The PDK used here is ASAP7 with modified .lib files: the timing, capacitance and power values were changed, while the .lef, .gds and wire RC files are unchanged. All results below are for the modified .lib, and differ from what the original PDK gives.

[config.mk]
export PLATFORM = asap7
export DESIGN_NAME = aha_clock_select_ctrl
export DESIGN_NICKNAME = d
export VERILOG_FILES = /design/src/rtl/aha_clock_select_ctrl_pkg.sv /design/src/rtl/aha_sync_ff.sv /design/src/rtl/aha_clock_select_ctrl.sv
export SDC_FILE = /design/constraint.sdc
export NUM_CORES = 1
export LEC_CHECK = 0
export ABC_AREA = 0
export BC_NLDM_LIB_FILES = /design/modified/asap7sc7p5t_AO_RVT_FF_nldm_211120.lib /design/modified/asap7sc7p5t_INVBUF_RVT_FF_nldm_220122.lib /design/modified/asap7sc7p5t_OA_RVT_FF_nldm_211120.lib /design/modified/asap7sc7p5t_SIMPLE_RVT_FF_nldm_211120.lib /design/modified/asap7sc7p5t_SEQ_RVT_FF_nldm_220123.lib
export BUFFER_PORTS_ARGS = -buffer_cell BUFx2_ASAP7_75t_R
export CAP_MARGIN = 20
export CORE_ASPECT_RATIO = 1.1
export CORE_UTILIZATION = 40
export CORNER = BC
export CTS_CLUSTER_SIZE = 16
export DETAILED_ROUTE_END_ITERATION = 8
export HOLD_SLACK_MARGIN = 6.0
export SLEW_MARGIN = 5
export SYNTH_ARGS = -nofsm -noshare
export SYNTH_HDL_FRONTEND = slang
export SYNTH_SLANG_ARGS = --single-unit
[constraint.sdc]
# times in ps, capacitances in fF
create_clock -name CLK -period 1060 [get_ports CLK]
set_clock_uncertainty 15 [all_clocks]
set_input_delay 159 -clock CLK [delete_from_list [all_inputs] [get_ports CLK]]
set_output_delay 159 -clock CLK [all_outputs]
set_load 1 [all_outputs]
[src/rtl/aha_clock_select_ctrl_pkg.sv]
// Shared types for the clock-select controller: FSM states, select-bus width
// and the select-index type used on every select-carrying port.
package aha_clk_ctrl_pkg;

    localparam int SEL_W    = 3;
    localparam int MAX_CLKS = 1 << SEL_W;

    typedef logic [SEL_W-1:0] sel_t;

    typedef enum logic [2:0] {
        ST_INIT,
        ST_IDLE,
        ST_DROP,
        ST_RAISE,
        ST_SETTLE
    } state_t;

    // A select index is usable only if a switch instance answers to it.
    function automatic logic sel_in_range(input sel_t sel, input int num_clks);
        return int'(sel) < num_clks;
    endfunction

endpackage

[src/rtl/aha_sync_ff.sv]
// Multi-stage synchronizer for a vector of independent asynchronous level signals.
// Each bit is synchronized separately; there is no cross-bit coherency.
module aha_sync_ff #(
    parameter int WIDTH  = 1,
    parameter int STAGES = 2
) (
    input  logic             i_clk,
    input  logic             i_rst_n,
    input  logic [WIDTH-1:0] i_d,
    output logic [WIDTH-1:0] o_q
);

    logic [WIDTH-1:0] r_stage [STAGES];

    always_ff @(posedge i_clk or negedge i_rst_n) begin
        if (!i_rst_n) begin
            for (int i = 0; i < STAGES; i++) begin
                r_stage[i] <= '0;
            end
        end else begin
            r_stage[0] <= i_d;
            for (int i = 1; i < STAGES; i++) begin
                r_stage[i] <= r_stage[i-1];
            end
        end
    end

    assign o_q = r_stage[STAGES-1];

endmodule

[src/rtl/aha_clock_select_ctrl.sv]
// Sequencer for the glitch-free clock switch bank: drives the shared select bus,
// confirms release of the old source and engagement of the new one, then settles.
module aha_clock_select_ctrl
    import aha_clk_ctrl_pkg::*;
#(
    parameter int NUM_CLKS       = 6,
    parameter int RESET_SEL      = 0,
    parameter int TIMEOUT_CYCLES = 1024,
    parameter int SETTLE_CYCLES  = 16,
    parameter int SYNC_STAGES    = 2
) (
    input  logic                CLK,
    input  logic                RESETn,
    input  logic                REQ_VALID,
    input  logic [SEL_W-1:0]    REQ_SEL,
    output logic                REQ_READY,
    input  logic [NUM_CLKS-1:0] SW_ACK,
    output logic [SEL_W-1:0]    SELECT_REQ,
    output logic [SEL_W-1:0]    CUR_SEL,
    output logic                DONE,
    output logic                ERR_TIMEOUT,
    output logic                ERR_RANGE,
    input  logic                ERR_CLR
);

    localparam int TMR_W = $clog2(TIMEOUT_CYCLES);
    localparam int SET_W = $clog2(SETTLE_CYCLES + 1);

    localparam logic [TMR_W-1:0] TMR_LAST    = TMR_W'(TIMEOUT_CYCLES - 1);
    localparam logic [SET_W-1:0] SET_LAST    = SET_W'(SETTLE_CYCLES - 1);
    localparam sel_t             RESET_SEL_V = sel_t'(RESET_SEL);

    state_t           r_state;
    sel_t             r_sel_req;
    sel_t             r_cur_sel;
    sel_t             r_tgt;
    logic [TMR_W-1:0] r_timer;
    logic [SET_W-1:0] r_settle;
    logic             r_from_init;
    logic             r_done;
    logic             r_err_tmo;
    logic             r_err_rng;

    logic [NUM_CLKS-1:0] w_ack_s;
    logic [MAX_CLKS-1:0] w_ack_pad;
    logic [TMR_W-1:0]    w_timer_inc;
    logic                w_xfer;

    state_t           w_state_nxt;
    sel_t             w_sel_req_nxt;
    sel_t             w_cur_sel_nxt;
    sel_t             w_tgt_nxt;
    logic [TMR_W-1:0] w_timer_nxt;
    logic [SET_W-1:0] w_settle_nxt;
    logic             w_from_init_nxt;
    logic             w_done_nxt;
    logic             w_set_tmo;
    logic             w_set_rng;

    aha_sync_ff #(
        .WIDTH  (NUM_CLKS),
        .STAGES (SYNC_STAGES)
    ) u_ack_sync (
        .i_clk   (CLK),
        .i_rst_n (RESETn),
        .i_d     (SW_ACK),
        .o_q     (w_ack_s)
    );

    // Widen to the full select space so any select value indexes safely.
    always_comb begin
        w_ack_pad                 = '0;
        w_ack_pad[NUM_CLKS-1:0]   = w_ack_s;
    end

    assign w_timer_inc = (r_timer == '1) ? r_timer : r_timer + TMR_W'(1);
    assign w_xfer      = REQ_VALID && (r_state == ST_IDLE);

    always_comb begin
        w_state_nxt     = r_state;
        w_sel_req_nxt   = r_sel_req;
        w_cur_sel_nxt   = r_cur_sel;
        w_tgt_nxt       = r_tgt;
        w_timer_nxt     = w_timer_inc;
        w_settle_nxt    = r_settle;
        w_from_init_nxt = r_from_init;
        w_done_nxt      = 1'b0;
        w_set_tmo       = 1'b0;
        w_set_rng       = 1'b0;

        unique case (r_state)
            ST_INIT: begin
                if (w_ack_pad[RESET_SEL_V] || (r_timer == TMR_LAST)) begin
                    w_set_tmo       = !w_ack_pad[RESET_SEL_V];
                    w_state_nxt     = ST_SETTLE;
                    w_settle_nxt    = '0;
                    w_from_init_nxt = 1'b1;
                end
            end

            ST_IDLE: begin
                if (w_xfer) begin
                    if (!sel_in_range(REQ_SEL, NUM_CLKS)) begin
                        w_set_rng  = 1'b1;
                        w_done_nxt = 1'b1;
                    end else if (REQ_SEL == r_cur_sel) begin
                        w_done_nxt = 1'b1;
                    end else begin
                        w_sel_req_nxt = REQ_SEL;
                        w_tgt_nxt     = REQ_SEL;
                        w_timer_nxt   = '0;
                        w_state_nxt   = ST_DROP;
                    end
                end
            end

            ST_DROP: begin
                if (!w_ack_pad[r_cur_sel]) begin
                    w_timer_nxt = '0;
                    w_state_nxt = ST_RAISE;
                end else if (r_timer == TMR_LAST) begin
                    w_set_tmo       = 1'b1;
                    w_sel_req_nxt   = r_cur_sel;
                    w_state_nxt     = ST_SETTLE;
                    w_settle_nxt    = '0;
                    w_from_init_nxt = 1'b0;
                end
            end

            ST_RAISE: begin
                // The new source is only trusted once its synced ack is seen high.
                if (w_ack_pad[r_tgt]) begin
                    w_cur_sel_nxt   = r_tgt;
                    w_state_nxt     = ST_SETTLE;
                    w_settle_nxt    = '0;
                    w_from_init_nxt = 1'b0;
                end else if (r_timer == TMR_LAST) begin
                    w_set_tmo       = 1'b1;
                    w_sel_req_nxt   = r_cur_sel;
                    w_state_nxt     = ST_SETTLE;
                    w_settle_nxt    = '0;
                    w_from_init_nxt = 1'b0;
                end
            end

            ST_SETTLE: begin
                if (r_settle == SET_LAST) begin
                    w_state_nxt = ST_IDLE;
                    w_done_nxt  = !r_from_init;
                end else begin
                    w_settle_nxt = r_settle + SET_W'(1);
                end
            end

            default: begin
                w_state_nxt = ST_INIT;
            end
        endcase
    end

    always_ff @(posedge CLK or negedge RESETn) begin
        if (!RESETn) begin
            r_state     <= ST_INIT;
            r_sel_req   <= RESET_SEL_V;
            r_cur_sel   <= RESET_SEL_V;
            r_tgt       <= RESET_SEL_V;
            r_timer     <= '0;
            r_settle    <= '0;
            r_from_init <= 1'b0;
            r_done      <= 1'b0;
        end else begin
            r_state     <= w_state_nxt;
            r_sel_req   <= w_sel_req_nxt;
            r_cur_sel   <= w_cur_sel_nxt;
            r_tgt       <= w_tgt_nxt;
            r_timer     <= w_timer_nxt;
            r_settle    <= w_settle_nxt;
            r_from_init <= w_from_init_nxt;
            r_done      <= w_done_nxt;
        end
    end

    // Sticky errors: a new error event outranks a simultaneous clear.
    always_ff @(posedge CLK or negedge RESETn) begin
        if (!RESETn) begin
            r_err_tmo <= 1'b0;
            r_err_rng <= 1'b0;
        end else begin
            r_err_tmo <= w_set_tmo ? 1'b1 : (ERR_CLR ? 1'b0 : r_err_tmo);
            r_err_rng <= w_set_rng ? 1'b1 : (ERR_CLR ? 1'b0 : r_err_rng);
        end
    end

    assign REQ_READY   = (r_state == ST_IDLE);
    assign SELECT_REQ  = r_sel_req;
    assign CUR_SEL     = r_cur_sel;
    assign DONE        = r_done;
    assign ERR_TIMEOUT = r_err_tmo;
    assign ERR_RANGE   = r_err_rng;

endmodule

[asap7_excerpts/config.mk]
# From asap7/config.mk (excerpt)
# A value set with ?= is a default, which the design's own settings replace.
export DONT_USE_CELLS          = *x1p*_ASAP7* *xp*_ASAP7*
export DONT_USE_CELLS          += SDF* ICG*
export PLACE_DENSITY ?= 0.60
export MIN_ROUTING_LAYER       ?= M2
export MIN_CLK_ROUTING_LAYER   ?= M4
export MAX_ROUTING_LAYER       ?= M7
[asap7_excerpts/tech.lef]
# From asap7/lef/asap7_tech_1x_201209.lef (excerpt)
LAYER M1
  TYPE ROUTING ;
  DIRECTION VERTICAL ;
  PITCH 0.036 ;
  WIDTH 0.018 ;
END M1
LAYER M2
  TYPE ROUTING ;
  DIRECTION HORIZONTAL ;
  WIDTH 0.018 ;
  PITCH 0.045 0.036 ;
END M2
LAYER M3
  TYPE ROUTING ;
  DIRECTION VERTICAL ;
  PITCH 0.036 ;
  WIDTH 0.018 ;
END M3
LAYER M4
  TYPE ROUTING ;
  DIRECTION HORIZONTAL ;
  PITCH 0.048 ;
  WIDTH 0.024 ;
END M4
LAYER M5
  TYPE ROUTING ;
  DIRECTION VERTICAL ;
  PITCH 0.048 ;
  WIDTH 0.024 ;
END M5
LAYER M6
  TYPE ROUTING ;
  DIRECTION HORIZONTAL ;
  PITCH 0.064 ;
  WIDTH 0.032 ;
END M6
LAYER M7
  TYPE ROUTING ;
  DIRECTION VERTICAL ;
  PITCH 0.064 ;
  WIDTH 0.032 ;
  TYPE ROUTING ;
  DIRECTION VERTICAL ;
END M7
# From asap7/lef/asap7sc7p5t_28_R_1x_220121a.lef (excerpt)
SITE asap7sc7p5t
  CLASS CORE ;
  SIZE 0.054 BY 0.270 ;
END asap7sc7p5t
[asap7_excerpts/setRC.tcl]
# From asap7/setRC.tcl (excerpt)
# kohm/um and fF/um, for estimates until the routed wires are extracted.
set_layer_rc -layer M2 -resistance 4.62311E-02 -capacitance 1.84542E-01
set_layer_rc -layer M3 -resistance 3.63251E-02 -capacitance 1.53955E-01
set_layer_rc -layer M4 -resistance 2.03083E-02 -capacitance 1.89434E-01
set_layer_rc -layer M5 -resistance 1.93005E-02 -capacitance 1.71593E-01
set_layer_rc -layer M6 -resistance 1.18619E-02 -capacitance 1.76146E-01
set_layer_rc -layer M7 -resistance 1.25311E-02 -capacitance 1.47030E-01
set_wire_rc -signal -resistance 3.23151E-02 -capacitance 1.73323E-01
set_wire_rc -clock -resistance 5.13971E-02 -capacitance 1.44549E-01
[asap7_excerpts/modified/cells.lib]
/* modified .lib (not the original values) */
/* Excerpt of the modified library that the flow read. It holds, for a selection of cell families,
   the type with the most total area after synthesis of run 1. It also covers part of the worst
   setup path after layout of run 1. Delay tables are given for some arcs of that path, cut to the
   rows and columns near its slews and loads. The other tables are samples, cut to their first index
   points. All files have the units and conditions of the first. Everything else is left out. */
/* /design/modified/asap7sc7p5t_AO_RVT_FF_nldm_211120.lib (modified) */
library (asap7sc7p5t_AO_RVT_FF_nldm_211120) {
  delay_model : table_lookup;
  capacitive_load_unit (1,ff);
  leakage_power_unit : "1pW";
  time_unit : "1ps";
  voltage_unit : "1V";
  nom_voltage : 0.77;
  lu_table_template (delay_template_7x7_x1) {
    variable_1 : input_net_transition;
    variable_2 : total_output_net_capacitance;
  }
  power_lut_template (power_template_7x7_x1) {
    variable_1 : input_transition_time;
    variable_2 : total_output_net_capacitance;
  }
  cell (AO21x1_ASAP7_75t_R) {
    area : 0.08748;
    leakage_power () {
      value : 104.979;
    }
    pin (Y) {
      direction : output;
      function : "(A1 * A2) + (B)";
      max_capacitance : 46.08;
      timing () {
        related_pin : "A1";
        timing_sense : positive_unate;
        timing_type : combinational;
        cell_rise (delay_template_7x7_x1) {
          index_1 ("5, 10");
          index_2 ("0.72, 1.44, 2.88");
          values ( \
            "13.0438, 15.4501, 19.7602", \
            "13.9726, 16.3828, 20.6872" \
          );
        }
      }
      internal_power () {
        related_pin : "B";
        when : "(!A1 * !A2)";
        rise_power (power_template_7x7_x1) {
          index_1 ("5, 10");
          index_2 ("0.72, 1.44");
          values ( \
            "0.138265, 0.14477", \
            "0.131626, 0.136978" \
          );
        }
      }
    }
    pin (A1) {
      direction : input;
      capacitance : 0.73781;
    }
    pin (A2) {
      direction : input;
      capacitance : 0.754666;
    }
    pin (B) {
      direction : input;
      capacitance : 0.755011;
    }
  }
}
/* /design/modified/asap7sc7p5t_INVBUF_RVT_FF_nldm_220122.lib (modified) */
library (asap7sc7p5t_INVBUF_RVT_FF_nldm_211120) {
  lu_table_template (delay_template_7x7_x1) {
    variable_1 : input_net_transition;
    variable_2 : total_output_net_capacitance;
  }
  cell (BUFx2_ASAP7_75t_R) {
    area : 0.0729;
    pin (Y) {
      direction : output;
      function : "A";
      max_capacitance : 92.16;
      timing () {
        related_pin : "A";
        timing_sense : positive_unate;
        timing_type : combinational;
        cell_rise (delay_template_7x7_x1) {
          index_1 ("20, 40, 80, 160");
          index_2 ("1.44, 2.88");
          values ( \
            "21.3846, 24.2503", \
            "26.0221, 28.98", \
            "32.0049, 35.1269", \
            "39.591, 42.9975" \
          );
        }
      }
    }
    pin (A) {
      direction : input;
      capacitance : 0.611665;
    }
  }
  cell (BUFx6f_ASAP7_75t_R) {
    area : 0.1458;
    leakage_power () {
      value : 420.097;
    }
    pin (Y) {
      direction : output;
      function : "A";
      max_capacitance : 184.32;
    }
    pin (A) {
      direction : input;
      capacitance : 1.41315;
    }
  }
  cell (INVx1_ASAP7_75t_R) {
    area : 0.04374;
    leakage_power () {
      value : 46.9673;
    }
    pin (Y) {
      direction : output;
      function : "!A";
      max_capacitance : 46.08;
      timing () {
        related_pin : "A";
        timing_sense : negative_unate;
        timing_type : combinational;
        cell_rise (delay_template_7x7_x1) {
          index_1 ("40, 80, 160, 320");
          index_2 ("2.88, 5.76, 11.52");
          values ( \
            "36.6636, 52.3407, 78.456", \
            "49.3523, 70.4576, 102.076", \
            "66.7904, 95.5883, 137.821", \
            "91.8244, 129.83, 187.572" \
          );
        }
      }
    }
    pin (A) {
      direction : input;
      capacitance : 0.916179;
    }
  }
}
/* /design/modified/asap7sc7p5t_OA_RVT_FF_nldm_211120.lib (modified) */
library (asap7sc7p5t_OA_RVT_FF_nldm_211120) {
  lu_table_template (delay_template_7x7_x1) {
    variable_1 : input_net_transition;
    variable_2 : total_output_net_capacitance;
  }
  power_lut_template (power_template_7x7_x1) {
    variable_1 : input_transition_time;
    variable_2 : total_output_net_capacitance;
  }
  cell (OA21x2_ASAP7_75t_R) {
    area : 0.10206;
    leakage_power () {
      value : 151.543;
    }
    pin (Y) {
      direction : output;
      function : "(A1 * B) + (A2 * B)";
      max_capacitance : 92.16;
      timing () {
        related_pin : "A1";
        timing_sense : positive_unate;
        timing_type : combinational;
        cell_rise (delay_template_7x7_x1) {
          index_1 ("5, 10");
          index_2 ("1.44, 2.88");
          values ( \
            "25.7216, 29.8833", \
            "28.125, 32.2877" \
          );
        }
      }
      internal_power () {
        related_pin : "B";
        when : "(!A1 * A2)";
        rise_power (power_template_7x7_x1) {
          index_1 ("5, 10");
          index_2 ("1.44, 2.88, 5.76");
          values ( \
            "0.152559, 0.159619, 0.167486", \
            "0.148413, 0.155005, 0.163291" \
          );
        }
      }
    }
    pin (A1) {
      direction : input;
      capacitance : 0.537971;
    }
    pin (A2) {
      direction : input;
      capacitance : 0.564186;
    }
    pin (B) {
      direction : input;
      capacitance : 0.553599;
    }
  }
}
/* /design/modified/asap7sc7p5t_SIMPLE_RVT_FF_nldm_211120.lib (modified) */
library (asap7sc7p5t_SIMPLE_RVT_FF_nldm_250407) {
  lu_table_template (delay_template_7x7) {
    variable_1 : input_net_transition;
    variable_2 : total_output_net_capacitance;
  }
  cell (AND3x1_ASAP7_75t_R) {
    area : 0.08748;
    cell_leakage_power : 107.685;
    leakage_power () {
      value : 107.685;
    }
    pin (Y) {
      direction : output;
      function : "(A * B * C)";
      max_capacitance : 46.08;
      timing () {
        related_pin : "B";
        timing_sense : positive_unate;
        timing_type : combinational;
        cell_rise (delay_template_7x7) {
          index_1 ("40, 80");
          index_2 ("1.44, 2.88, 5.76");
          values ( \
            "44.6809, 52.851, 67.4783", \
            "51.852, 60.0955, 74.7441" \
          );
        }
      }
    }
    pin (A) {
      direction : input;
      capacitance : 0.659855;
    }
    pin (B) {
      direction : input;
      capacitance : 0.618571;
    }
    pin (C) {
      direction : input;
      capacitance : 0.651871;
    }
  }
  cell (NAND2x1_ASAP7_75t_R) {
    area : 0.08748;
    cell_leakage_power : 133.632;
    leakage_power () {
      value : 133.632;
    }
    pin (Y) {
      direction : output;
      function : "(!A) + (!B)";
      max_capacitance : 46.08;
      timing () {
        related_pin : "A";
        timing_sense : negative_unate;
        timing_type : combinational;
        cell_rise (delay_template_7x7) {
          index_1 ("5, 10");
          index_2 ("0.72, 1.44, 2.88");
          values ( \
            "7.98759, 10.0499, 14.0588", \
            "9.6758, 11.7504, 15.7866" \
          );
        }
      }
    }
    pin (A) {
      direction : input;
      capacitance : 1.11135;
    }
    pin (B) {
      direction : input;
      capacitance : 1.11297;
    }
  }
  cell (NOR2x1_ASAP7_75t_R) {
    area : 0.08748;
    cell_leakage_power : 82.1125;
    leakage_power () {
      value : 82.1125;
    }
    pin (Y) {
      direction : output;
      function : "(!A * !B)";
      max_capacitance : 46.08;
      timing () {
        related_pin : "A";
        timing_sense : negative_unate;
        timing_type : combinational;
        cell_rise (delay_template_7x7) {
          index_1 ("5, 10, 20");
          index_2 ("0.72, 1.44");
          values ( \
            "12.9738, 16.5859", \
            "15.3041, 19.0315", \
            "18.3064, 22.7505" \
          );
        }
      }
    }
    pin (A) {
      direction : input;
      capacitance : 1.32912;
    }
    pin (B) {
      direction : input;
      capacitance : 1.34711;
    }
  }
  cell (OR3x1_ASAP7_75t_R) {
    area : 0.08748;
    cell_leakage_power : 115.763;
    leakage_power () {
      value : 115.763;
    }
    pin (Y) {
      direction : output;
      function : "(A) + (B) + (C)";
      max_capacitance : 46.08;
      timing () {
        related_pin : "A";
        timing_sense : positive_unate;
        timing_type : combinational;
        cell_rise (delay_template_7x7) {
          index_1 ("5, 10, 20");
          index_2 ("0.72, 1.44, 2.88");
          values ( \
            "10.4848, 12.6694, 16.7641", \
            "11.9618, 14.1492, 18.2517", \
            "13.9793, 16.1981, 20.3569" \
          );
        }
      }
    }
    pin (A) {
      direction : input;
      capacitance : 0.745212;
    }
    pin (B) {
      direction : input;
      capacitance : 0.699033;
    }
    pin (C) {
      direction : input;
      capacitance : 0.736746;
    }
  }
  cell (TIEHIx1_ASAP7_75t_R) {
    area : 0.04374;
    cell_leakage_power : 1.62591;
    leakage_power () {
      value : 1.62591;
    }
    pin (H) {
      direction : output;
      function : "1";
    }
  }
  cell (XOR2x2_ASAP7_75t_R) {
    area : 0.16038;
    cell_leakage_power : 227.117;
    leakage_power () {
      value : 227.117;
    }
    pin (Y) {
      direction : output;
      function : "(A * !B) + (!A * B)";
      max_capacitance : 92.16;
      timing () {
        related_pin : "A";
        timing_sense : non_unate;
        timing_type : combinational;
        cell_rise (delay_template_7x7) {
          index_1 ("5, 10, 20");
          index_2 ("1.44, 2.88, 5.76");
          values ( \
            "40.1352, 44.6271, 52.2735", \
            "42.6847, 47.1837, 54.8286", \
            "47.1185, 51.6213, 59.271" \
          );
        }
      }
    }
    pin (A) {
      direction : input;
      capacitance : 1.28462;
    }
    pin (B) {
      direction : input;
      capacitance : 1.39544;
    }
  }
}
/* /design/modified/asap7sc7p5t_SEQ_RVT_FF_nldm_220123.lib (modified) */
library (asap7sc7p5t_SEQ_RVT_FF_nldm_220123) {
  lu_table_template (delay_template_7x7) {
    variable_1 : input_net_transition;
    variable_2 : total_output_net_capacitance;
  }
  power_lut_template (passive_power_template_7x1) {
    variable_1 : input_transition_time;
  }
  cell (DFFASRHQNx1_ASAP7_75t_R) {
    area : 0.37908;
    leakage_power () {
      value : 429.01;
    }
    pin (QN) {
      direction : output;
      function : "IQN";
      max_capacitance : 46.08;
      timing () {
        related_pin : "CLK";
        timing_sense : non_unate;
        timing_type : rising_edge;
        cell_fall (delay_template_7x7) {
          index_1 ("20, 40, 80");
          index_2 ("5.76, 11.52, 23.04");
          values ( \
            "94.1315, 118.207, 161.147", \
            "100.557, 124.647, 167.64", \
            "109.093, 133.209, 176.227" \
          );
        }
      }
    }
    pin (CLK) {
      direction : input;
      capacitance : 0.503152;
      internal_power () {
        when : "(!D * !RESETN * !SETN * !QN)";
        rise_power (passive_power_template_7x1) {
          index_1 ("5, 10");
          values ( \
            "0.2007, 0.197796" \
          );
        }
      }
    }
    pin (D) {
      direction : input;
      capacitance : 0.623429;
    }
    pin (RESETN) {
      direction : input;
      capacitance : 0.802909;
    }
    pin (SETN) {
      direction : input;
      capacitance : 1.16446;
    }
    ff (IQN,IQNN) {
      clear : "!SETN";
      clocked_on : "CLK";
      next_state : "!D";
      preset : "!RESETN";
    }
  }
}
The following results are with the modified .lib, not the original.
* Use of the excerpt's cells after synthesis of run 1
** Instances and area
- DFFASRHQNx1 :: number 43, area 16.300 µm²
- OA21x2 :: number 19, area 1.939 µm²
- AO21x1 :: number 20, area 1.750 µm²
- NAND2x1 :: number 18, area 1.575 µm²
- INVx1 :: number 28, area 1.225 µm²
- AND3x1 :: number 12, area 1.050 µm²
- NOR2x1 :: number 9, area 0.787 µm²
- OR3x1 :: number 8, area 0.700 µm²
- XOR2x2 :: number 4, area 0.642 µm²
- BUFx6f :: number 3, area 0.437 µm²
- BUFx2 :: number 3, area 0.219 µm²
- TIEHIx1 :: number 1, area 0.044 µm²
- types not in the excerpt (21) :: number 71, area 8.092 µm²
- all cells :: number 239, area 34.759 µm²

* Slew, load and delay along the final worst setup path of run 1
Loads are pin plus wire capacitance. Wire resistance can move a delay away from a plain table lookup.
** Start of the path
- Path type :: register to output
- Launch clock arrival :: 53.5 ps
** Arc by arc
- DFFASRHQNx1 :: pins CLK to QN, edge in and out rise to fall, wire delay to the input 0.0 ps, input transition 40.2 ps, fanout 11, load 10.28 fF, cell delay 118.3 ps, arrival at the output 171.9 ps
- INVx1 :: pins A to Y, edge in and out fall to rise, wire delay to the input 1.5 ps, input transition 102.3 ps, fanout 4, load 3.07 fF, cell delay 55.7 ps, arrival at the output 229.0 ps
- AND3x1 :: pins B to Y, edge in and out rise to rise, wire delay to the input 0.1 ps, input transition 69.6 ps, fanout 6, load 5.54 fF, cell delay 71.5 ps, arrival at the output 300.6 ps
- BUFx2 :: pins A to Y, edge in and out rise to rise, wire delay to the input 0.7 ps, input transition 69.7 ps, fanout 1, load 1.10 fF, cell delay 29.7 ps, arrival at the output 331.0 ps
** End of the path
- Arrival time :: 331.1 ps
- Required time :: 886.0 ps
- Path slack :: 554.9 ps

The following results are with the modified .lib, not the original.
==> out/results.txt, run 1 <==
Status = completed
M4 WL = 25 um
Die width = 10.9 um
CTS root buffer = BUFx2
Critical Path RT = 886 ps
Core Rows = 35
Max incr delay on CP = 118 ps
Post-route minimum period = 505 ps
Synth Flop Type = DFFASRHQNx1
Pleak = 34.9 nW
Routability cong. = 0.515
Share of layout cells above drive strength 1 = 0.284
Mapped Area = 34.8 um^2
Kind of critical path = flip-flop to output port
Number of global-route vias before repair = 2,145
DR iter-0 viols = 33
Clock latency on the worst-skew pair = 54 ps
Slowest cell on crit path = DFFASRHQNx1
Synth cell count leaders = 43 x DFFASRHQNx1, 28 x INVx1, 20 x AO21x1, 19 x OA21x2, 18 x NAND2x1
Synth top area share = 0.469
Worst Hold Class = flip-flop to flip-flop
VDD IR max = 613 uV
Largest area contributor in the netlist = DFFASRHQNx1
Number of buffers created by CTS = 5
Slew @ Worst Pin = 177 ps
Placed inst area = 39.4 um^2
M2 WL = 239 um
Ranking of synthesized cells by area = DFFASRHQNx1 47%, OA21x2 5.6%, AO21x1 5.0%
Cells after Synth = 239
DP Worst Slack = 605 ps
Core box area = 83.7 um^2
Final period util = 0.477
CTS H-tree lvls = 2
Synth-to-Final Area Change = 15.5%
I/O pin cnt = 23
Seq/Total Area, Yosys = 0.469
Worst-path fanout max = 11
Total power = 0.0000673 W
Unique cell type count in the Yosys netlist = 33
RSZ-0062 raised after global routing = false
Yosys reg bits = 43
Port Buf Inserts = 22
Count leader, synth = DFFASRHQNx1
CP arrival = 331 ps
GRT Resource Usage Total = 0.0577
Antenna Cells = 0
Setup TNS = 0 ps
Die H = 11.8 um
DR pass1 iterations = 4
Final instance area = 40.2 um^2
Fin nets = 315
HPWL Detailed = 446 um
Crit. End Element = output port
Routed vias/inst = 6.11
PwrDens = 1680 nW/um^2
Die Area = 128 um^2
Remaining antenna violation count = 0
DR vias = 2,278
Max Slew Vio Count = 0
YS warnings = 1
# clock sinks = 43
Synth async-reset ratio = 1.00
Crit-path cells = INVx1 > AND3x1 > BUFx2
Syn_area_per_cell = 0.145 um^2
Max-Cap Viols = 0
CTS resizes = 0
Final Hold Viols = 0
CTS max path bufs = 2
FMAX = 1.98 GHz
Worst-path clk slew = 40 ps
WL per Instance = 1.57 um
Initial core utilization = 0.415
Final Worst Setup Slack = 555 ps
# setup viols final = 0
CTS tree = built
First-pass GRT wire length = 967 um
Relative slew slack = 0.447
Final WL = 587 um
DRC viols = 0
Remaining global-route overflow = 0
CTS hold repair buffers = 0
Worst setup SP type = flip-flop
M3 WL = 305 um
Family with the most delay on the worst path = flip-flops
Largest net degree at the start of global routing = 44
Crit path buffers/inverters = 2
Postcts setup bufs = 0
-- per-stage QoR --
stage | instances | util | hold WS [ps]
CTS | 373 | 0.480 | 36.8
global placement | 365 | 0.471 | 38.4
detailed placement | 365 | 0.471 | 38.6
global route | 373 | 0.480 | 38.3
floorplan | 281 | - | 38.2
finish | 373 | 0.480 | 36.7
-- final timing paths --
check                                      start  slack (ps)                 to  cells past startpoint
setup / recovery                      r_state[0]         555          REQ_READY                      3
hold / removal             u_ack_sync.r_stage[6]          37  u_ack_sync.o_q[0]                      1
setup reg to reg                      r_state[0]         627         r_timer[7]                      6
hold reg to reg            u_ack_sync.r_stage[6]          37  u_ack_sync.o_q[0]                      1
max in group asynchronous                 RESETn         882  u_ack_sync.o_q[3]                      1
min in group asynchronous                 RESETn          99        r_settle[2]                      1
-- sequential cells by signal, summed over array words and instances (netlist names) --
name and cells:
r_timer 10, u_ack_sync.r_stage 6, r_settle 5, r_tgt 3, u_ack_sync.o_q 6, SELECT_REQ 3, ERR_TIMEOUT 1, ERR_RANGE 1
r_state 3, DONE 1, r_from_init 1, CUR_SEL 3
-- worst register-to-register path: stages, from the launching register on --
cell         delay [ps]
DFFASRHQNx1         118
INVx1                57
AND3x1               72
NAND2x1              17
OR3x1                46
AND2x4               50
OA211x2              52
-- cells in the final DEF, fill, tap and decap left out, types with 9 or more instances in the layout --
cell | Yosys | layout
OAI21x1 | 9 | 9
AOI21x1 | 10 | 10
AND3x1 | 12 | 12
INVx1 | 28 | 28
AO21x1 | 20 | 20
NAND2x1 | 18 | 18
DFFASRHQNx1 | 43 | 43
NOR2x1 | 9 | 9
TIEHIx1 | 1 | 43
OA21x2 | 19 | 19
AND2x2 | 11 | 11
BUFx2 | 3 | 27
-- metal layers --
metal,vias up,global-route usage,part of all wire
M7,-,0,0
M5,0,0.0168,0.029
M4,15,0.0151,0.043
M1,894,-,-
M2,1297,0.121,0.41
M6,0,0,0
M3,72,0.127,0.52
-- layout make-up --
type | count | area (um^2)
sequential | 43 | 16.3
fill | 476 | 43.5
clock inverter | 2 | 0.146
inverter | 31 | 1.40
multi-input combinational | 156 | 16.2
tap | 70 | 2.04
timing repair buffer | 22 | 1.60
clock buffer | 6 | 0.598
tie | 43 | 1.88
-- cells by family after synthesis --
family / after synthesis / share of synthesized area
flip-flops: 43 / 0.469
buffers and inverters: 39 / 0.0642
AND/OR/NAND/NOR: 73 / 0.191
XOR/XNOR: 5 / 0.0235
other: 1 / 0.00126
AO/OA/AOI/OAI: 78 / 0.251
-- where the power goes --
group          leakage (nW)  switching, W  internal, W
clock                 0.859     0.0000214    0.0000133
sequential             10.9   0.000000535    0.0000257
combinational          23.1    0.00000457   0.00000175
(Power assumes the default switching activity.)
==> run 2, diff against run 1 <==
ABC_AREA = 1   (was 0)
clock period = 460 ps   (was 1060 ps; I/O delays follow)
The following results are with the modified .lib, not the original.
==> out/results.txt, run 2 <==
Reg2Reg Setup Slack = 93 ps (-533 ps)
Most frequent cells in the layout = 45 x INVx1, 45 x NAND2x1, 43 x DFFASRHQNx1, 43 x TIEHIx1, 39 x BUFx2
DR iter-0 viols = 32 (-3.0%)
CTS max path bufs = 2 (unchanged)
Ranking of synthesized cells by area = DFFASRHQNx1 43%, NAND2x1 10%, AOI21x1 6.8%
# setup viols final = 0 (unchanged)
First-pass GRT wire length = 1020 um (+5.6%)
CP arrival = 297 ps (-34 ps)
Initial core utilization = 0.412 (-0.00329)
Yosys reg bits = 43 (unchanged)
Slew @ Worst Pin = 173 ps (-4.39 ps)
DRC viols = 0 (unchanged)
Reg2reg end = SELECT_REQ[1]
CTS tree = built
Synth Flop Type = DFFASRHQNx1
Max Slew Vio Count = 0 (unchanged)
Crit-path cells = INVx2 > NAND2x1 > INVx1 > NAND2x1 > INVx1 > BUFx2
I/O pin cnt = 23 (unchanged)
Unique cell type count in the Yosys netlist = 39 (+18%)
CTS root buffer = BUFx2
Remaining global-route overflow = 0 (unchanged)
Synth cell count leaders = 45 x INVx1, 45 x NAND2x1, 43 x DFFASRHQNx1, 22 x AOI21x1, 18 x AO21x1
Cells after Synth = 271 (+13%)
Worst-path clk slew = 39 ps (about the same)
Final Non-Filler Cells = 423 (+13%)
Cells after DPL = 403 (+10%)
Slowest cell on crit path = DFFASRHQNx1
Utilization after layout = 0.480 (+0.000689)
Pleak = 37.1 nW (+6.4%)
RSZ-0062 raised after global routing = false
Die Area = 138 um^2 (+7.7%)
Port Buf Inserts = 22 (unchanged)
Clock latency on the worst-skew pair = 53 ps (about the same)
Synth async-reset ratio = 1.00 (unchanged)
Kind of critical path = flip-flop to output port
Final WL = 594 um (+1.2%)
GRT Resource Usage Total = 0.0575 (-0.000187)
Largest net degree at the start of global routing = 44 (unchanged)
Fin nets = 361 (+15%)
Synth top area share = 0.429 (-0.0401)
Final period util = 0.829
CTS H-tree lvls = 2 (unchanged)
Number of global-route vias before repair = 2,243 (+4.6%)
HPWL Detailed = 452 um (+1.3%)
Share of layout cells above drive strength 1 = 0.266 (-0.0174)
Routed vias/inst = 5.62 (-8.0%)
YS warnings = 1 (unchanged)
CTS resizes = 0 (unchanged)
Setup TNS = 0 ps (unchanged)
R2R Path Start = r_state[1]
Antenna Cells = 0 (unchanged)
Die width = 11.3 um (+3.7%)
Syn_area_per_cell = 0.140 um^2 (-3.6%)
Routability cong. = 0.569 (+11%)
Largest register FFs = 10 (unchanged)
Die H = 12.2 um (+3.8%)
Total power = 0.000590 W (+780%)
# clock sinks = 43 (unchanged)
Family with the most delay on the worst path = flip-flops
Crit. End Element = output port
Core Rows = 37 (+5.7%)
Crit path buffers/inverters = 4 (+2)
Max incr delay on CP = 102 ps (-17 ps)
Critical Path RT = 376 ps (-510 ps)
Worst setup SP type = flip-flop
Seq/Total Area, Yosys = 0.429 (-0.0401)
Worst-path fanout max = 5 (-6)
Worst Hold Class = input pin to asynchronous set/reset pin
Synth-to-Final Area Change = 16.6%
DR pass1 iterations = 3 (-1)
Relative slew slack = 0.461 (+0.0137)
DR vias = 2,377 (+4.3%)
Status = completed
Max-Cap Viols = 0 (unchanged)
Largest register by flop count = r_timer
Post-route minimum period = 381 ps
Final Hold Viols = 0 (unchanged)
FMAX = 2.62 GHz
FF-to-FF path depth = 10 (+4)
WL per Instance = 1.40 um (-11%)
Core box area = 92.2 um^2 (+10%)
Mapped Area = 38.0 um^2 (+9.4%)
Largest area contributor in the netlist = DFFASRHQNx1
Worst Hold Slack = 13.6 ps (-23.0 ps)
PwrDens = 13,300 nW/um^2 (+690%)
Number of buffers created by CTS = 5 (unchanged)
VDD IR max = 2640 uV (+330%)
Remaining antenna violation count = 0 (unchanged)
run 2: worst register-to-register path, stage by stage (launching register included):
cell and delay, ps:
DFFASRHQNx1 106, INVx4 31, NAND2x2 26, INVx6 26, NAND2x2 21, INVx5 19
NAND2x2 19, AND2x4 50, NAND2x2 16, NAND2x1 10, NAND2x1 9
run 2: final cells by class:
class | instances | area [um^2]
Inverter | 55 | 2.71
Clock buffer | 5 | 0.365
Sequential cell | 43 | 16.3
Timing Repair Buffer | 35 | 2.57
Tap cell | 74 | 2.16
Clock inverter | 3 | 0.190
Fill cell | 525 | 47.9
Multi-Input combinational cell | 165 | 18.2
Tie cell | 43 | 1.88
run 2: metal layers:
layer	routed length [um]	up-vias	global-route usage	share of wire
M7	0	-	0	0
M6	0	0	0	0
M5	16	0	0.0178	0.027
M4	37	15	0.0184	0.062
M3	302	68	0.119	0.51
M2	237	1331	0.125	0.40
M1	-	963	-	-
run 2: power by group:
group	internal, W	switching (W)	total [W]	leakage [nW]
Combinational	0.000135	0.000228	0.000363	25.7
Sequential	0.000103	0.0000581	0.000161	10.9
Clock	0.0000167	0.0000490	0.0000657	0.514
Total	0.000254	0.000335	0.000590	37.1
run 2: cell families after synthesis:
group	after synthesis	share of synthesized area
and+or+nand+nor	95	0.261
AOI/OAI and AO/OA	65	0.195
buffers and inverters	62	0.0924
DFF	43	0.429
xor gates and xnor gates	5	0.0211
other	1	0.00115
run 2: how the worst max path moves through the flow:
stage	startpoint	end	slack [ps]	depth (start not counted)
2_1_floorplan	r_state[1]	SELECT_REQ[0]	128	10
3_3_place_gp	r_state[1]	r_state[1]	110	8
3_5_place_dp	CUR_SEL[0]	SELECT_REQ[1]	107	10
4_1_cts	r_state[0]	REQ_READY	77	6
5_1_grt	r_state[0]	REQ_READY	62	6
6_report	r_state[0]	REQ_READY	79	6
run 2: through the flow:
stage                     cell area (um^2)  setup WS, ps
final                                 44.3          78.6
after global routing                  44.3          61.9
after CTS                             44.3          77.2
after detailed placement              42.9           107
after global placement                42.9           110
after floorplan                       39.8           128
run 2: what timing repair did:
| action | CTS | global route |
|---|---|---|
| setup buffers | 0 | 0 |
| hold buffers | 12 | 0 |
| endpoints found under the hold margin | 6 | 0 |
==> run 3, diff against run 2 <==
ABC_AREA = 0   (was 1)
clock period = 326 ps   (was 460 ps; I/O delays follow)
The following results are with the modified .lib, not the original.
==> out/results.txt, run 3 (synthesis gave the netlist of run 1 again) <==
Status = finished, violations left
Failing checks = negative setup slack
Synth-to-Final Area Change = 35.7%
Worst-path clk slew = 40 ps (about the same)
RSZ-0062 raised after global routing = true
Post-route minimum period = 335 ps
I/O pin cnt = 23 (unchanged)
First-pass GRT wire length = 1110 um (+8.9%)
CP arrival = 351 ps (+54 ps)
Remaining antenna violation count = 0 (unchanged)
DR vias = 2,631 (+11%)
Core Rows = 35 (-5.4%)
VDD IR max = 2300 uV (-13%)
DR iter-0 viols = 52 (+63%)
Largest register FFs = 10 (unchanged)
Die width = 10.9 um (-3.6%)
Family with the most delay on the worst path = compound AO/OA/AOI/OAI gates
Crit path buffers/inverters = 0 (-4)
Largest net degree at the start of global routing = 44 (unchanged)
Final Worst Setup Slack = -8.63 ps (-87.2 ps)
Final Non-Filler Cells = 447 (+5.7%)
R2R Path Start = CUR_SEL[2]
CTS root buffer = BUFx2
CTS max path bufs = 2 (unchanged)
Clock latency on the worst-skew pair = 53 ps (about the same)
Most frequent CP cell = OA211x2
WL per Instance = 1.49 um (+6.1%)
Worst-path fanout max = 3 (-2)
Slowest cell on crit path = DFFASRHQNx1
Final instance area = 47.2 um^2 (+6.4%)
Number of global-route vias before repair = 2,438 (+8.7%)
Largest register by flop count = r_timer
Max incr delay on CP = 75 ps (-27 ps)
Setup TNS = -13.9 ps (-13.9 ps)
Share of layout cells above drive strength 1 = 0.438 (+0.171)
CTS tree = built
# setup viols final = 2 (+2)
Max Slew Vio Count = 0 (unchanged)
Routability cong. = 0.550 (-3.4%)
Die Area = 128 um^2 (-7.1%)
Worst Hold Slack = 0.935 ps (-12.7 ps)
PwrDens = 5590 nW/um^2 (-58%)
Cells after DPL = 399 (-0.99%)
Crit-path cells = AND2x2 > OA211x2 > AO21x1 > OA211x2 > OA211x2 > OAI22x1
Final period util = 1.03
DRC viols = 0 (unchanged)
FMAX = 2.99 GHz
Port Buf Inserts = 22 (unchanged)
M3 WL = 353 um (+17%)
Setup crit start = CUR_SEL[2]
M2 WL = 256 um (+8.0%)
Slew @ Worst Pin = 194 ps (+21.4 ps)
GRT Resource Usage Total = 0.0671 (+0.00953)
Die H = 11.8 um (-3.6%)
Pleak = 49.0 nW (+32%)
Initial core utilization = 0.415 (+0.00329)
# clock sinks = 43 (unchanged)
HPWL Detailed = 485 um (+7.4%)
Routed vias/inst = 5.89 (+4.7%)
Max-Cap Viols = 0 (unchanged)
Antenna Cells = 0 (unchanged)
Most frequent cells in the layout = 52 x BUFx2, 46 x BUFx3, 43 x DFFASRHQNx1, 43 x TIEHIx1, 27 x INVx1
Worst setup SP type = flip-flop
Kind of critical path = flip-flop to flip-flop
CTS H-tree lvls = 2 (unchanged)
Number of buffers created by CTS = 5 (unchanged)
Commonest non-fill, non-tap cell in the layout = BUFx2
Utilization after layout = 0.563 (+0.0829)
DR pass1 iterations = 4 (+1)
Final Hold Viols = 0 (unchanged)
Fin nets = 389 (+7.8%)
Remaining global-route overflow = 0 (unchanged)
Core box area = 83.7 um^2 (-9.3%)
Final WL = 666 um (+12%)
Crit. End Element = flip-flop
M4 WL = 40 um (+8.1%)
Worst Hold Class = input pin to asynchronous set/reset pin
Placed inst area = 42.7 um^2 (-0.34%)
Critical Path RT = 343 ps (-33 ps)
Relative slew slack = 0.394 (-0.0669)
## run 3: final cells by class
class,instances,area [um^2]
Tie cell,43,1.88
Multi-Input combinational cell,156,16.5
Sequential cell,43,16.3
Tap cell,70,2.04
Fill cell,446,36.5
Clock buffer,7,1.04
Clock inverter,1,0.0583
Inverter,31,1.43
Timing Repair Buffer,96,7.89
## run 3: what timing repair did
| action | CTS | global route |
|---|---|---|
| endpoints found under the setup margin | 7 | 17 |
| hold buffers | 26 | 0 |
| gates resized for setup | 3 | 4 |
| setup buffers | 4 | 10 |
| pin swaps | 2 | 9 |
| hold endpoints to repair | 54 | 0 |
## run 3: metal layers
metal  share of wire  vias to the layer above  track usage
M7                 0                        -            0
M6                 0                        0            0
M5             0.023                        0       0.0158
M4             0.060                       18       0.0161
M3              0.53                      102        0.147
M2              0.38                     1469        0.146
M1                 -                     1042            -
## run 3: power breakdown
part / internal [W] / switching, W
Sequential: 0.0000837 / 0.00000181
Clock: 0.0000800 / 0.0000709
Combinational: 0.0000106 / 0.0000168
Total: 0.000174 / 0.0000895
## run 3: worst paths after layout
path	depth (start not counted)	slack, ps	endpoint
worst min register to register	1	33	u_ack_sync.o_q[3]
worst min-delay path	2	0.9	r_timer[2]
worst max-delay path	6	-9	r_settle[2]
min in group CLK	4	15	ERR_TIMEOUT
worst max register to register	6	-9	r_settle[2]
max in group asynchronous	2	237	r_from_init
## run 3: through the flow
step	power (W)	setup WS, ps
after floorplan	0.0000993	-34.6
after global placement	0.000109	2.12
after detailed placement	0.000109	0.601
after CTS	0.000265	-8.93
after global routing	0.000273	-14.1
final	0.000264	-8.63
